$ cat src/rtl/gt_rx_align_pkg.sv
// Shared types and constants for the RX word aligner: FSM states, K28.5 comma, lane index.
package gt_rx_align_pkg;

  localparam logic [7:0] K28_5 = 8'hBC;

  typedef enum logic [1:0] {
    HUNT,
    VERIFY,
    LOCKED
  } align_state_e;

  typedef logic [1:0] lane_t;

endpackage

$ cat src/rtl/gt_rx_byte_rotator.sv
// Combinational 64->32 byte barrel shift (with matching 8->4 charisk shift) selecting
// the 4-byte window that starts at byte lane i_lane of {current, previous}.
module gt_rx_byte_rotator
  import gt_rx_align_pkg::*;
(
  input  logic [63:0] i_data,
  input  logic [7:0]  i_charisk,
  input  lane_t       i_lane,
  output logic [31:0] o_data,
  output logic [3:0]  o_charisk
);

  logic [63:0] data_sh;
  logic [7:0]  k_sh;

  always_comb begin
    data_sh   = i_data >> {i_lane, 3'b000};
    k_sh      = i_charisk >> i_lane;
    o_data    = data_sh[31:0];
    o_charisk = k_sh[3:0];
  end

endmodule

$ cat src/rtl/gt_rx_word_align.sv
// K28.5 word aligner: hunts, qualifies and locks the comma lane, rotates it to byte 0.
// Optional lock-loss statistics counter enabled by defining GT_RX_ALIGN_STAT_EN.
module gt_rx_word_align
  import gt_rx_align_pkg::*;
#(
  parameter logic [7:0]  COMMA    = K28_5,
  parameter int unsigned LOCK_CNT = 4,
  parameter int unsigned LOSS_CNT = 4
) (
  input  logic        i_clk,
  input  logic        i_rst_n,
  input  logic        i_gt_aligned,
  input  logic [31:0] i_rxdata,
  input  logic [3:0]  i_rxcharisk,
  output logic [31:0] o_rxdata,
  output logic [3:0]  o_rxcharisk,
  output logic        o_aligned,
  output logic [1:0]  o_lane,
  output logic [15:0] o_realign_cnt
);

  localparam logic [3:0] LOCK_C = 4'(LOCK_CNT);
  localparam logic [3:0] LOSS_C = 4'(LOSS_CNT);

  align_state_e state_q, state_d;
  lane_t        lane_q, lane_d, lane_det;
  logic [3:0]   cnt_q, cnt_d, err_q, err_d, cnt_inc, err_inc;
  logic [2:0]   n_hits;
  logic         comma_one, comma_multi;

  logic [31:0]  cur_q, cur_d, prev_q, prev_d, rxdata_q, rxdata_d, rot_data;
  logic [3:0]   curk_q, curk_d, prevk_q, prevk_d, rxk_q, rxk_d, rot_k;
  logic         aligned_q, aligned_d;

  always_comb begin
    n_hits   = '0;
    lane_det = '0;
    for (int unsigned i = 0; i < 4; i++) begin
      if (i_rxcharisk[i] && (i_rxdata[8*i +: 8] == COMMA)) begin
        n_hits   = n_hits + 3'd1;
        lane_det = lane_t'(i);
      end
    end
    comma_one   = (n_hits == 3'd1);
    comma_multi = (n_hits > 3'd1);
  end

  always_comb begin
    state_d = state_q;
    lane_d  = lane_q;
    cnt_d   = cnt_q;
    err_d   = err_q;
    cnt_inc = cnt_q + 4'd1;
    err_inc = err_q + 4'd1;
    if (!i_gt_aligned) begin
      state_d = HUNT;
      cnt_d   = '0;
      err_d   = '0;
    end else begin
      unique case (state_q)
        HUNT: begin
          if (comma_one) begin
            lane_d = lane_det;
            err_d  = '0;
            if (LOCK_C == 4'd1) begin
              state_d = LOCKED;
              cnt_d   = '0;
            end else begin
              state_d = VERIFY;
              cnt_d   = 4'd1;
            end
          end
        end
        VERIFY: begin
          if (comma_multi) begin
            state_d = HUNT;
            cnt_d   = '0;
          end else if (comma_one) begin
            if (lane_det == lane_q) begin
              if (cnt_inc == LOCK_C) begin
                state_d = LOCKED;
                cnt_d   = '0;
                err_d   = '0;
              end else begin
                cnt_d = cnt_inc;
              end
            end else begin
              lane_d = lane_det;
              cnt_d  = 4'd1;
            end
          end
        end
        LOCKED: begin
          if (comma_one && (lane_det == lane_q)) begin
            err_d = '0;
          end else if (comma_one || comma_multi) begin
            if (err_inc == LOSS_C) begin
              state_d = HUNT;
              err_d   = '0;
            end else begin
              err_d = err_inc;
            end
          end
        end
        default: state_d = HUNT;
      endcase
    end
    aligned_d = (state_d == LOCKED);
  end

  // Two-word history: the comma word sits in prev when lane_q (updated on its own edge) selects it.
  always_comb begin
    cur_d    = i_rxdata;
    curk_d   = i_rxcharisk;
    prev_d   = cur_q;
    prevk_d  = curk_q;
    rxdata_d = rot_data;
    rxk_d    = rot_k;
  end

  gt_rx_byte_rotator u_rot (
    .i_data    ({cur_q, prev_q}),
    .i_charisk ({curk_q, prevk_q}),
    .i_lane    (lane_q),
    .o_data    (rot_data),
    .o_charisk (rot_k)
  );

  always_ff @(posedge i_clk or negedge i_rst_n) begin
    if (!i_rst_n) begin
      state_q   <= HUNT;
      lane_q    <= '0;
      cnt_q     <= '0;
      err_q     <= '0;
      aligned_q <= 1'b0;
      cur_q     <= '0;
      curk_q    <= '0;
      prev_q    <= '0;
      prevk_q   <= '0;
      rxdata_q  <= '0;
      rxk_q     <= '0;
    end else begin
      state_q   <= state_d;
      lane_q    <= lane_d;
      cnt_q     <= cnt_d;
      err_q     <= err_d;
      aligned_q <= aligned_d;
      cur_q     <= cur_d;
      curk_q    <= curk_d;
      prev_q    <= prev_d;
      prevk_q   <= prevk_d;
      rxdata_q  <= rxdata_d;
      rxk_q     <= rxk_d;
    end
  end

  assign o_rxdata    = rxdata_q;
  assign o_rxcharisk = rxk_q;
  assign o_aligned   = aligned_q;
  assign o_lane      = lane_q;

`ifdef GT_RX_ALIGN_STAT_EN
  logic [15:0] realign_q, realign_d;
  logic        lock_lost;

  always_comb begin
    lock_lost = (state_q == LOCKED) && (state_d == HUNT);
    realign_d = realign_q;
    if (lock_lost && (realign_q != '1)) realign_d = realign_q + 16'd1;
  end

  always_ff @(posedge i_clk or negedge i_rst_n) begin
    if (!i_rst_n) realign_q <= '0;
    else          realign_q <= realign_d;
  end

  assign o_realign_cnt = realign_q;
`else
  assign o_realign_cnt = '0;
`endif

endmodule

$ cat config.mk
export PLATFORM = ihp-sg13g2
export DESIGN_NAME = gt_rx_word_align
export DESIGN_NICKNAME = d
export VERILOG_FILES = /design/src/rtl/gt_rx_align_pkg.sv /design/src/rtl/gt_rx_byte_rotator.sv /design/src/rtl/gt_rx_word_align.sv
export SDC_FILE = /design/constraint.sdc
export NUM_CORES = 1
export LEC_CHECK = 0
export ABC_AREA = 1
export BUFFER_PORTS_ARGS = -buffer_cell sg13g2_buf_1
export CAP_MARGIN = 20
export CELL_PAD_IN_SITES_DETAIL_PLACEMENT = 1
export CELL_PAD_IN_SITES_GLOBAL_PLACEMENT = 1
export CORE_UTILIZATION = 48
export DETAILED_ROUTE_END_ITERATION = 8
export PLACE_DENSITY = 0.9
export SYNTH_ARGS = -nofsm -noshare
export SYNTH_HDL_FRONTEND = slang
export SYNTH_SLANG_ARGS = --single-unit
$ cat constraint.sdc
create_clock -name i_clk -period 1.8 [get_ports i_clk]
set_input_delay 0 -clock i_clk [delete_from_list [all_inputs] [get_ports i_clk]]
set_output_delay 0 -clock i_clk [all_outputs]
set_load 0.01 [all_outputs]
$ cat ihp-sg13g2_excerpts/config.mk
# Excerpt of ihp-sg13g2/config.mk
# The design's config.mk overrides what is set with ?=.
export DONT_USE_CELLS += \
sg13g2_lgcp_1 \
sg13g2_sighold \
sg13g2_slgcp_1 \
sg13g2_dfrbp_2
export IO_PLACER_V ?= Metal2
export IO_PLACER_H ?= Metal3
export MIN_ROUTING_LAYER    ?= Metal2
export MAX_ROUTING_LAYER    ?= Metal5
$ cat ihp-sg13g2_excerpts/tech.lef
# Excerpt of ihp-sg13g2/lef/sg13g2_tech.lef
LAYER Metal1
  TYPE ROUTING ;
  DIRECTION HORIZONTAL ;
  PITCH 0.42 ;
  WIDTH 0.16 ;
END Metal1
LAYER Metal2
  TYPE ROUTING ;
  DIRECTION VERTICAL ;
  PITCH 0.48 ;
  WIDTH 0.20 ;
END Metal2
LAYER Metal3
  TYPE ROUTING ;
  DIRECTION HORIZONTAL ;
  PITCH 0.42 ;
  WIDTH 0.20 ;
END Metal3
LAYER Metal4
  TYPE ROUTING ;
  DIRECTION VERTICAL ;
  PITCH 0.48 ;
  WIDTH 0.20 ;
END Metal4
LAYER Metal5
  TYPE ROUTING ;
  DIRECTION HORIZONTAL ;
  PITCH 0.42 ;
  WIDTH 0.20 ;
END Metal5
# Excerpt of ihp-sg13g2/lef/sg13g2_stdcell.lef
SITE CoreSite
  CLASS CORE ;
  SIZE 0.48 BY 3.78 ;
END CoreSite
$ cat ihp-sg13g2_excerpts/setRC.tcl
# Excerpt of ihp-sg13g2/setRC.tcl
# Resistance in kohm and capacitance in pF, per um of wire. Final timing uses extracted values instead.
set_layer_rc -layer Metal2 -resistance 2.53519E-03 -capacitance 1.69121E-04
set_layer_rc -layer Metal3 -resistance 1.54329E-03 -capacitance 1.82832E-04
set_layer_rc -layer Metal4 -resistance 6.31424E-04 -capacitance 1.66454E-04
set_layer_rc -layer Metal5 -resistance 6.84051E-04 -capacitance 8.57431E-05
set_wire_rc -signal -resistance 2.07259E-03 -capacitance 1.73072E-04
set_wire_rc -clock -resistance 2.48603E-03 -capacitance 1.44812E-04
$ cat ihp-sg13g2_excerpts/cells.lib
/* Excerpt of the cell library that the flow read, with its values unchanged. Cells: for some kinds
   of gate, the type with the most instances after synthesis of run 1. It also covers part of the
   worst setup path after layout of run 1. Some of that path's arcs have their delay table, with
   only the index points near the path's slews and loads. Everything else is left out. */
/* ihp-sg13g2/lib/sg13g2_stdcell_typ_1p20V_25C.lib */
library (sg13g2_stdcell_typ_1p20V_25C) {
  delay_model : table_lookup;
  capacitive_load_unit (1,pf);
  leakage_power_unit : "1pW";
  time_unit : "1ns";
  voltage_unit : "1V";
  nom_temperature : 25;
  nom_voltage : 1.2;
  operating_conditions (sg13g2_stdcell_typ_1p20V_25C) {
    process : 1;
    temperature : 25;
    voltage : 1.2;
  }
  lu_table_template (TIMING_DELAY_7x7ds1) {
    variable_1 : input_net_transition;
    variable_2 : total_output_net_capacitance;
  }
  cell (sg13g2_a21oi_1) {
    area : 9.072;
    cell_leakage_power : 114.477;
    pin (Y) {
      direction : "output";
      function : "!((A1*A2)+B1)";
      max_capacitance : 0.3;
    }
    pin (A1) {
      direction : "input";
      capacitance : 0.00301392;
    }
    pin (A2) {
      direction : "input";
      capacitance : 0.00304949;
    }
    pin (B1) {
      direction : "input";
      capacitance : 0.00287829;
    }
  }
  cell (sg13g2_buf_1) {
    area : 7.2576;
    pin (X) {
      direction : "output";
      function : "A";
      max_capacitance : 0.3;
      timing () {
        related_pin : "A";
        timing_sense : positive_unate;
        timing_type : combinational;
        cell_rise (TIMING_DELAY_7x7ds1) {
          index_1 ("0.0966, 0.174, 0.3294");
          index_2 ("0.001, 0.0234, 0.039, 0.0648");
          values ( \
            "0.0829743, 0.149228, 0.192875, 0.26469", \
            "0.103788, 0.170779, 0.214343, 0.286279", \
            "0.132908, 0.202704, 0.246186, 0.317797" \
          );
        }
      }
    }
    pin (A) {
      direction : "input";
      capacitance : 0.00226339;
    }
  }
  cell (sg13g2_dfrbpq_1) {
    area : 48.9888;
    cell_leakage_power : 510.516;
    pin (Q) {
      direction : "output";
      function : "IQ";
      max_capacitance : 0.3;
      timing () {
        related_pin : "CLK";
        timing_sense : non_unate;
        timing_type : rising_edge;
        cell_rise (TIMING_DELAY_7x7ds1) {
          index_1 ("0.0186, 0.0966, 0.174");
          index_2 ("0.001, 0.0234, 0.039");
          values ( \
            "0.156312, 0.221556, 0.264872", \
            "0.193883, 0.259702, 0.303134", \
            "0.219552, 0.28525, 0.328671" \
          );
        }
      }
    }
    pin (CLK) {
      direction : "input";
      capacitance : 0.00276968;
    }
    pin (D) {
      direction : "input";
      capacitance : 0.00141962;
    }
    pin (RESET_B) {
      direction : "input";
      capacitance : 0.00508666;
    }
    ff (IQ,IQN) {
      clear : "RESET_B'";
      clocked_on : "CLK";
      next_state : "D";
    }
  }
  cell (sg13g2_nand2_1) {
    area : 7.2576;
    cell_leakage_power : 81.2456;
    pin (Y) {
      direction : "output";
      function : "!(A*B)";
      max_capacitance : 0.3;
    }
    pin (A) {
      direction : "input";
      capacitance : 0.00288593;
    }
    pin (B) {
      direction : "input";
      capacitance : 0.00297812;
    }
  }
}
==> Cells and area after synthesis of run 1, for the excerpt's cell types <==
{ "synth_cells_by_type": {"columns": ["cell_type", "count", "area_um2"], "rows": [
  ["dfrbpq_1", 120, 5878.7],
  ["nand2_1", 78, 566.1],
  ["a21oi_1", 41, 372.0],
  ["buf_1", 35, 254.0],
  ["other types (18)", 193, 1764.0],
  ["all cells", 467, 8834.7]
]} }

==> Cell delays on the worst setup path of the routed design of run 1 <==
Extracted parasitics: loads include the wires, and delays are computed at the effective capacitance, not at the whole load.
{ "layout_path_start": {"path_type": "reg2out", "launch_clock_arrival_ns": 0.4329} }
{ "layout_arcs": {"columns": ["cell_type", "pins", "edges", "input_wire_delay_ns", "in_slew_ns", "fanout", "load_pF", "arc_delay_ns", "t_out_ns"], "rows": [
  ["dfrbpq_1", "CLK to Q", "rise to rise", 0.0000, 0.0428, 6, 0.0383, 0.2742, 0.7071],
  ["buf_1", "A to X", "rise to rise", 0.0008, 0.1604, 7, 0.0357, 0.2008, 0.9088],
  ["buf_1", "A to X", "rise to rise", 0.0007, 0.1513, 7, 0.0378, 0.2042, 1.1137],
  ["buf_1", "A to X", "rise to rise", 0.0001, 0.1596, 8, 0.0457, 0.2286, 1.3424],
  ["buf_1", "A to X", "rise to rise", 0.0010, 0.1914, 1, 0.0133, 0.1438, 1.4871]
]} }
{ "layout_path_end": {"t_arrival_ns": 1.4873, "required_ns": 1.8000, "slack_ns": 0.3127} }

==> results of run 1 <==
[per-stage QoR]
step / utilization / cells
after CTS: 0.620 / 665
after detailed placement: 0.535 / 570
after global routing: 0.620 / 665
after global placement: 0.535 / 570
after floorplan: - / 482
final: 0.620 / 665
[layout make-up]
| type | count | area share |
|---|---|---|
| sequential | 120 | 0.529 |
| multi-input combinational | 289 | 0.232 |
| timing repair buffer | 161 | 0.136 |
| clock buffer | 49 | 0.0771 |
| inverter | 22 | 0.0109 |
| tie | 16 | 0.0105 |
| clock inverter | 8 | 0.00392 |
[state kept, by name, summed over array words and instances, names as in the netlist]
name         count
prevk_q          4
prev_q          32
err_q            4
cur_q           32
o_rxcharisk      4
curk_q           4
cnt_q            4
o_rxdata        32
o_lane           2
state_q          1
o_aligned        1
[what timing repair did]
item                                    4_1_cts  5_1_grt
hold endpoints to repair                     47        0
resized for setup                             0        0
setup buffers                                 0        0
hold buffers                                 38        0
endpoints found under the setup margin        0        0
[worst register-to-register path: cells and delay by family (launching register included)]
kind	cells	stage delay [ps]
buffers and inverters	5	890
AO/OA/AOI/OAI	1	100
flip-flops	1	250
AND/OR/NAND/NOR	1	80
[where the power goes]
| group | switching (mW) | internal, mW |
|---|---|---|
| logic | 0.149 | 0.108 |
| registers | 0.0456 | 3.64 |
| clock network | 0.882 | 1.33 |
| total | 1.08 | 5.08 |
[Yosys cell counts (all sizes together), types with 4 or more instances]
library cell / number
nand2b: 19
a22oi: 37
inv: 22
nor2: 33
nand3: 25
buf: 35
o21ai: 22
a21oi: 42
xnor2: 4
nor3: 8
dfrbpq: 120
nor2b: 5
nand2: 91
[how the worst max path moves through the flow]
stage                 startpoint   endpoint  slack [ps]  cells past startpoint
global placement    i_rxdata[27]  o_lane[1]         580                     11
global route           o_lane[0]  o_lane[0]         200                      4
CTS                    o_lane[0]  o_lane[0]         350                      4
detailed placement  i_rxdata[27]   err_q[1]         530                     13
floorplan              o_lane[0]   err_q[0]         820                     10
finish                 o_lane[0]  o_lane[0]         310                      4
[per-layer routing]
layer / vias to the layer above / global-route usage / share of wire / wire length (microns)
Metal1: 2034 / - / - / -
Metal5: - / 0 / 0.00080 / 19
Metal3: 209 / 0.154 / 0.39 / 9270
Metal2: 2194 / 0.304 / 0.54 / 12900
Metal4: 6 / 0.00938 / 0.068 / 1630
[kinds of logic after synthesis]
logic type / count (synthesis)
xor gates and xnor gates: 4
and+or+nand+nor: 184
AOI/OAI and AO/OA: 101
DFF: 120
other: 1
buffers and inverters: 57
==> run_results.csv, run 1 <==
group,metric,value,unit
sta,setup_viol_count_final,0,
setup_path,worst_r2r_endpoint,"o_rxcharisk[1]",
logic_synthesis,synth.area.mux_share,0,
die,die_h,171,microns
global_route,number_of_antenna_violations_at_the_first_check_in_global_routing,0,
setup_path,r2r-start,"o_lane[0]",
sta,timing.final.hold_violations,0,
sta,tightestPinTransition,272,ps
final_layout,syn_to_final_growth,25.7,%
logic_synthesis,post-synth-top-area-cell,"dfrbpq_1",
setup_path,critical_path.n_buffers_inverters,4,
power,power.total,6.16,mW
power,irDropWorstVdd,0.00861,V
final_layout,layout.cells.most_common_list,"buf_1 (122), dfrbpq_1 (120), nand2_1 (78), a21oi_1 (41), dlygate4sd3_1 (38)",
setup_path,slowest_stage,"dfrbpq_1",
routing,wire_per_inst,35.8,microns
routing,drc_errors,0,
clock_network,cts_root_buf,"buf_4",
logic_synthesis,synth-main-ff-cell,"dfrbpq_1",
power,power.density_cell_area,555,mW/mm^2
setup_path,crit_arrival,1490,ps
logic_synthesis,synth-simple-area-share,0.173,
global_route,global_route.overflow_total,0,
clock_network,worstSkewPairLatency,430,ps
setup_path,critical_path.startpoint_type,"register",
place,gp_congestion,0.512,
place,dpl-instance-area,0.00959,sq mm
sta,finalCriticalPeriod,1490,ps
place,place.detailed.hpwl,13500,microns
setup_path,worstPathMaxFanout,8,
logic_synthesis,synth-seq-area-share,0.665,
outcome,run_status,"finished, violations left",
run,maxCapViolations,0,
global_route,largest_net_degree_at_the_start_of_global_routing,17,
global_route,grt_util_all_layers,0.112,
die,top_level_ports,94,
routing,routed_vias,4443,
final_layout,insertedDiodeCount,0,
sta,post-route-worst-setup-slack,313,ps
sta,whs,46.7,ps
logic_synthesis,synthCells,467,
setup_path,cell_occurring_most_often_along_the_worst_timing_path,"buf_1",
logic_synthesis,synthDistinctLibCells,22,
setup_path,critical-path-top-delay-family,"buffers and inverters",
clock_network,cts.path.max_buffers,3,
setup_path,r2r_slack,340,ps
logic_synthesis,synth.ff_latch_count,120,
final_layout,num-fill-cells,1118,
sta,clock.fmax,672,MHz
sta,final.setup_skew,14.3,ps
die,chipWidth,171,microns
final_layout,post-route-cell-area,0.0111,sq mm
sta,unrepaired_setup_endpoints_after_global_routing,"false",
routing,drt_antenna_net_count,0,
min_path,worst_hold_path.num_cells,2,
logic_synthesis,synth_xor_xnor_area_share,0.00657,
logic_synthesis,yosys_warnings,1,
logic_synthesis,post_synth_instance_area,0.00884,sq mm
logic_synthesis,synth_top_cell_area_share,0.665,
sta,fin_tns_setup,0,ps
final_layout,total_area_of_sequential_cells,0.00588,sq mm
setup_path,worst_path_required_time,1800,ps
clock_network,cts.sinks,120,
sta,period_share,0.826,
die,start_util,0.493,
setup_path,setup.worst_path.end_class,"output pin",
final_layout,mostFrequentLayoutCell,"buf_1",
sta,maxSlewHeadroom,0.891,
final_layout,finalNetCount,698,
routing,detailedRoute.firstIterationViolations,316,
min_path,min-delay-path-class,"in2reg",
logic_synthesis,main_combinational_cell_family_by_area_after_synthesis,"simple AND/OR/NAND/NOR gates",
die,floorplan.core_area,0.0179,sq mm
global_route,global_route_wire_length_before_repair,36000,microns
min_path,holdPathEnd,"cur_q[28]",
logic_synthesis,synthesis.area_per_instance,18.9,sq um
clock_network,cts.clk_slew.worst_paths,40,ps
clock_network,htreeDepth,5,
final_layout,multi_input_comb_area,0.00257,sq mm
setup_path,cell_by_cell_trace_of_the_critical_path,"buf_1 -> buf_1 -> buf_1 -> buf_1",
setup_path,reg2regPathDepth,7,
routing,first_pass_iters,5,
sta,timing_max_transition_violations_final,0,
place,place_worst_setup_slack,529,ps
outcome,violations,"fanout limit",
setup_path,worst-setup-path-type,"reg2out",
final_layout,final_layout_size_suffix_gt1_frac,0.111,
die,floorplan.tapcells,0,
clock_network,numCtsBuffers,49,
routing,detail_route.vias_per_cell,6.68,
power,static-leakage-power,428,nW
die,die-area,0.0291,sq mm
min_path,min_from,"i_rxdata[28]",
setup_path,critical-path-max-stage-delay,270,ps
logic_synthesis,synth_compound_area_frac,0.112,
die,fp-row-count,35,
sta,fanout_violations,1,
place,port_buffers,77,
global_route,first_global_vias,4547,
clock_network,tritoncts,"built",
routing,drt-total-wl,23800,microns
logic_synthesis,synthTopCellsByArea,"dfrbpq_1 (67%), nand2_1 (6.4%), a22oi_1 (4.5%)",
Power figures use the tool's default switching activity.
==> run 2, diff against run 1 <==
Settings changed: CORE_UTILIZATION 48 to 45, PLACE_DENSITY 0.9 to 0.85.
Clock period 1.8 ns to 1.4 ns, I/O delays scaled along.
==> run 2 against run 1 <==
Net effect: the flow still finishes with violations (fanout limit); cell area rose by 7.3%; wire length increased by 4.6%; die area is 5.3% higher; sequential cell count unchanged; hold slack improved by 13 ps.
==> run_results.csv, run 2 (same netlist as run 1, synthesis figures left out) <==
group,metric,value,unit
clock_network,cts.sinks,120,
sta,maxSlewHeadroom,0.898,
setup_path,worst_path_required_time,1630,ps
global_route,number_of_antenna_violations_at_the_first_check_in_global_routing,0,
place,placed_cells,581,
global_route,global_route_wire_length_before_repair,37200,microns
die,fp-row-count,36,
sta,timing.final.hold_violations,0,
die,floorplan.core_area,0.0190,sq mm
final_layout,total_area_of_sequential_cells,0.00588,sq mm
final_layout,syn_to_final_growth,34.8,%
die,floorplan.tapcells,0,
final_layout,final_layout_size_suffix_gt1_frac,0.131,
global_route,global_route.overflow_total,0,
setup_path,worst-setup-path-type,"in2reg",
power,irDropWorstVdd,0.0114,V
sta,timing_max_transition_violations_final,0,
sta,fanout_violations,1,
die,top_level_ports,94,
place,place.detailed.hpwl,13900,microns
die,chipWidth,175,microns
die,die-area,0.0307,sq mm
setup_path,crit_path_start,"i_rxdata[3]",
clock_network,numCtsBuffers,49,
run,maxCapViolations,0,
setup_path,worstPathMaxFanout,5,
final_layout,fin_cells,681,
final_layout,num-fill-cells,1141,
clock_network,cts.path.max_buffers,3,
routing,wire_per_inst,36.5,microns
routing,drt_antenna_net_count,0,
routing,drt-total-wl,24900,microns
sta,clock.fmax,733,MHz
clock_network,cts_root_buf,"buf_8",
sta,finalCriticalPeriod,1360,ps
final_layout,mostFrequentLayoutCell,"buf_1",
clock_network,cts.clk_slew.worst_paths,30,ps
final_layout,multi_input_comb_area,0.00262,sq mm
routing,detailedRoute.firstIterationViolations,413,
place,gp_congestion,0.512,
setup_path,r2r-start,"o_lane[0]",
routing,drc_errors,0,
clock_network,tritoncts,"built",
final_layout,layout.cells.most_common_list,"buf_1 (134), dfrbpq_1 (120), nand2_1 (75), a21oi_1 (40)",
place,dpl-instance-area,0.00967,sq mm
power,static-leakage-power,471,nW
outcome,violations,"fanout limit",
clock_network,htreeDepth,5,
die,die_h,175,microns
routing,detail_route.vias_per_cell,6.65,
sta,final.setup_skew,8.11,ps
routing,routed_vias,4532,
die,start_util,0.465,
global_route,largest_net_degree_at_the_start_of_global_routing,17,
global_route,grt_util_all_layers,0.110,
setup_path,setup.worst_path.end_class,"register",
sta,tightestPinTransition,256,ps
sta,setup_viol_count_final,0,
sta,fin_tns_setup,0,ps
routing,first_pass_iters,5,
final_layout,insertedDiodeCount,0,
final_layout,finalNetCount,714,
outcome,run_status,"finished, violations left",
setup_path,critical_path.startpoint_type,"input port",
global_route,first_global_vias,4594,
setup_path,crit_arrival,1600,ps
clock_network,worstSkewPairLatency,370,ps
min_path,min-delay-path-class,"in2async",
final_layout,post-route-cell-area,0.0119,sq mm
place,port_buffers,77,
power,power.density_cell_area,837,mW/mm^2
sta,period_share,0.974,
[run 2: metrics by stage]
stage                     total power [mW]  hold slack (ps)   util  setup slack (ps)
after detailed placement              5.01             99.7  0.509               136
after CTS                             9.87             37.9  0.622              69.3
after floorplan                       4.86             32.2      -               424
after global placement                5.00             95.4  0.509               224
final                                 9.97             59.7  0.627              36.0
after global routing                  10.2             65.2  0.627             -61.5
[run 2: worst paths after layout]
check                                to  slack, ps  cells after the start
min in group i_clk            cur_q[27]        120                      2
max reg2reg                o_rxdata[23]        150                      7
min reg2reg                  prev_q[28]        190                      0
max                           o_lane[0]         40                     13
max in group asynchronous     cur_q[10]        860                      4
min                           cur_q[27]         60                      2
[run 2: repair_timing]
item,CTS,global route
setup buffers,0,6
resized for setup,0,10
setup endpoints to repair,0,9
hold endpoints to repair,39,0
hold buffers,37,0
[run 2: worst max-delay path, cell delays in order]
cell and delay [ps]:
dlygate4sd3_1 350, buf_1 120, nand2_1 110, nor2_2 90, nand3_1 170, nand2_2 110, nor2_2 70, nor2_2 100
nand2_2 130, nor2b_2 100, nand2_1 110, nand2_1 50, nand2_1 70
[run 2: per-layer routing]
metal,wire [microns],track usage
Metal2,13900,0.303
Metal3,9590,0.150
Metal4,1360,0.00737
Metal5,10,0
[run 2: area by class of cell]
| type | instances | share of cell area |
|---|---|---|
| inverters | 22 | 0.0102 |
| repair buffers | 177 | 0.137 |
| clock inverters | 8 | 0.00365 |
| flip-flops and latches | 120 | 0.493 |
| clock buffers | 49 | 0.126 |
| multi-input cells | 289 | 0.220 |
| tie cells | 16 | 0.00975 |
[run 2: power by group]
group          internal, mW  switching [mW]
Combinational         0.141           0.199
Sequential             4.69          0.0598
Clock                  3.40            1.48
Total                  8.23            1.74
==> run 3, diff against run 2 <==
Settings changed: ABC_AREA 1 to default, CORE_UTILIZATION 45 to 47.
==> run 3 against run 2 <==
Net effect: the run still ends with fanout limit unresolved; hold slack got worse by 48 ps; total power decreased by 22%; register-to-register slack got worse by 110 ps; first-iteration DRC count decreased by 61%; clock-buffer cell count unchanged; synthesized cell count decreased by 32%; critical path type unchanged; largest power group is now registers; highest routed layer is now Metal4.
==> run_results.csv, run 3 <==
group,metric,value,unit
setup_path,reg2regPathDepth,7,
logic_synthesis,post_synth_most_frequent_cells,"dfrbpq_1 (120), mux4_1 (36), buf_1 (26), o21ai_1 (17), nor2_1 (12)",
final_layout,num-fill-cells,1028,
setup_path,worstPathMaxFanout,4,
logic_synthesis,yosys_warnings,1,
setup_path,critical_path.startpoint_type,"input port",
logic_synthesis,synth-main-ff-cell,"dfrbpq_1",
die,floorplan.tapcells,0,
logic_synthesis,synthesis.area_per_instance,27.8,sq um
sta,period_share,0.976,
clock_network,numCtsBuffers,49,
power,static-leakage-power,451,nW
logic_synthesis,post_synth_instance_area,0.00880,sq mm
final_layout,final_layout_size_suffix_gt1_frac,0.124,
power,power.density_cell_area,692,mW/mm^2
place,placed_cells,444,
final_layout,fin_cells,542,
final_layout,syn_to_final_growth,27.8,%
routing,first_pass_iters,4,
run,maxCapViolations,0,
clock_network,cts.sinks,120,
sta,clock.fmax,732,MHz
routing,routed_vias,3427,
clock_network,htreeDepth,5,
sta,timing.final.hold_violations,0,
global_route,global_route.usage.metal4,0.00231,
setup_path,crit_arrival,1660,ps
setup_path,worst-setup-path-type,"in2reg",
global_route,first_global_vias,3697,
die,chipWidth,172,microns
die,die_h,172,microns
logic_synthesis,post-synth-top-area-cell,"dfrbpq_1",
sta,tightestPinTransition,348,ps
outcome,run_status,"finished, violations left",
global_route,number_of_antenna_violations_at_the_first_check_in_global_routing,0,
sta,timing_max_transition_violations_final,0,
global_route,metal2_usage,0.255,
routing,drt-total-wl,19100,microns
die,fp-row-count,35,
sta,maxSlewHeadroom,0.861,
clock_network,worstSkewPairLatency,430,ps
die,top_level_ports,94,
global_route,largest_net_degree_at_the_start_of_global_routing,17,
place,gp_congestion,0.491,
global_route,global_route_wire_length_before_repair,29300,microns
place,port_buffers,77,
logic_synthesis,synth-seq-area-share,0.668,
global_route,grt_util_all_layers,0.0905,
clock_network,tritoncts,"built",
global_route,global_route.peak_usage_layer,"Metal2",
clock_network,cts.path.max_buffers,3,
logic_synthesis,synthDistinctLibCells,34,
logic_synthesis,synthCells,317,
routing,detail_route.vias_per_cell,6.32,
sta,whs,11.5,ps
routing,amount_of_wire_on_metal4_after_detailed_routing,589,microns
sta,fanout_violations,1,
routing,drt_antenna_net_count,0,
final_layout,insertedDiodeCount,0,
min_path,worst_hold_path.num_cells,1,
sta,setup_viol_count_final,0,
global_route,grtUsagemetal3,0.120,
logic_synthesis,synth_top_cell_area_share,0.668,
routing,metal3_wirelength,7110,microns
sta,finalCriticalPeriod,1370,ps
routing,drc_errors,0,
routing,wire_per_inst,35.3,microns
sta,final.setup_skew,11.7,ps
min_path,min-delay-path-class,"in2reg",
die,start_util,0.488,
routing,wirelength_metal2,11400,microns
global_route,global_route.overflow_total,0,
setup_path,setup.worst_path.end_class,"register",
routing,detailedRoute.firstIterationViolations,160,
final_layout,layout.cells.most_common_list,"buf_1 (137), dfrbpq_1 (119), dlygate4sd3_1 (38), mux4_1 (36), buf_4 (34)",
die,floorplan.core_area,0.0180,sq mm
die,die-area,0.0295,sq mm
clock_network,cts.clk_slew.worst_paths,40,ps
setup_path,worst_path_required_time,1690,ps
final_layout,mostFrequentLayoutCell,"buf_1",
power,irDropWorstVdd,0.00763,V
clock_network,cts_root_buf,"buf_4",
logic_synthesis,yosys.cell_count.top_type,"dfrbpq_1",
final_layout,finalNetCount,575,
outcome,violations,"fanout limit",
logic_synthesis,synthTopCellsByArea,"dfrbpq_1 (67%), mux4_1 (16%), buf_1 (2.1%)",
place,place.detailed.hpwl,12300,microns
logic_synthesis,synth.ff_latch_count,120,
-- run 3: logic make-up after synthesis --
kind of cell | after synthesis | synth area share
and+or+nand+nor | 83 | 0.0907
muxes | 39 | 0.162
buffers and inverters | 37 | 0.0342
DFF | 120 | 0.668
AOI/OAI and AO/OA | 34 | 0.0393
other | 1 | 0.000825
xor gates and xnor gates | 3 | 0.00495
-- run 3: what timing repair did --
action / 4_1_cts / 5_1_grt
setup buffers: 0 / 4
endpoints found under the hold margin: 42 / 0
hold buffers: 38 / 0
gates resized for setup: 0 / 4
endpoints found under the setup margin: 0 / 15
-- run 3: where the power goes --
part | total (mW) | switching [mW] | internal, mW
Combinational | 0.295 | 0.143 | 0.152
Clock | 2.76 | 1.05 | 1.71
Sequential | 4.73 | 0.0544 | 4.68
-- run 3: per-layer routing --
metal	up-vias	part of all wire
Metal1	1716	-
Metal2	1641	0.60
Metal3	70	0.37
Metal4	0	0.031
Metal5	-	0
-- run 3: critical path: stages --
cell and delay, ps:
dlygate4sd3_1 360, buf_1 100, nor2_2 70, nand4_1 100, buf_4 110, nor3_1 110, o21ai_1 110, a221oi_1 230
a221oi_1 150, buf_2 140, o21ai_1 120, o21ai_1 80
-- run 3: layout make-up --
cell class | count | area [sq um] | share of cell area
tie | 16 | 116 | 0.0103
timing repair buffer | 184 | 1700 | 0.151
inverter | 6 | 32.7 | 0.00290
multi-input combinational | 159 | 2620 | 0.233
clock inverter | 8 | 43.5 | 0.00387
sequential | 120 | 5880 | 0.523
clock buffer | 49 | 856 | 0.0761
-- run 3: metrics by stage --
stage	cell area, sq um	setup TNS [ps]	power [mW]	setup slack [ps]	util
2_1_floorplan	8910	0	4.85	77.3	-
3_3_place_gp	9690	-623	4.98	-100	0.537
3_5_place_dp	9690	-1090	4.99	-190	0.537
4_1_cts	11200	0	7.77	5.53	0.622
5_1_grt	11300	-36.6	8.04	-32.3	0.624
6_report	11300	0	7.79	33.5	0.624
-- run 3: worst paths after layout --
check                        startpoint    endpoint  slack, ps
hold / removal             i_rxdata[16]   cur_q[16]         10
setup / recovery           i_rxdata[22]    err_q[2]         30
max in group asynchronous       i_rst_n  prev_q[31]        610
hold reg to reg               cur_q[25]  prev_q[25]        190
min in group asynchronous       i_rst_n   cur_q[25]        260
setup reg to reg              o_lane[0]    err_q[2]         40
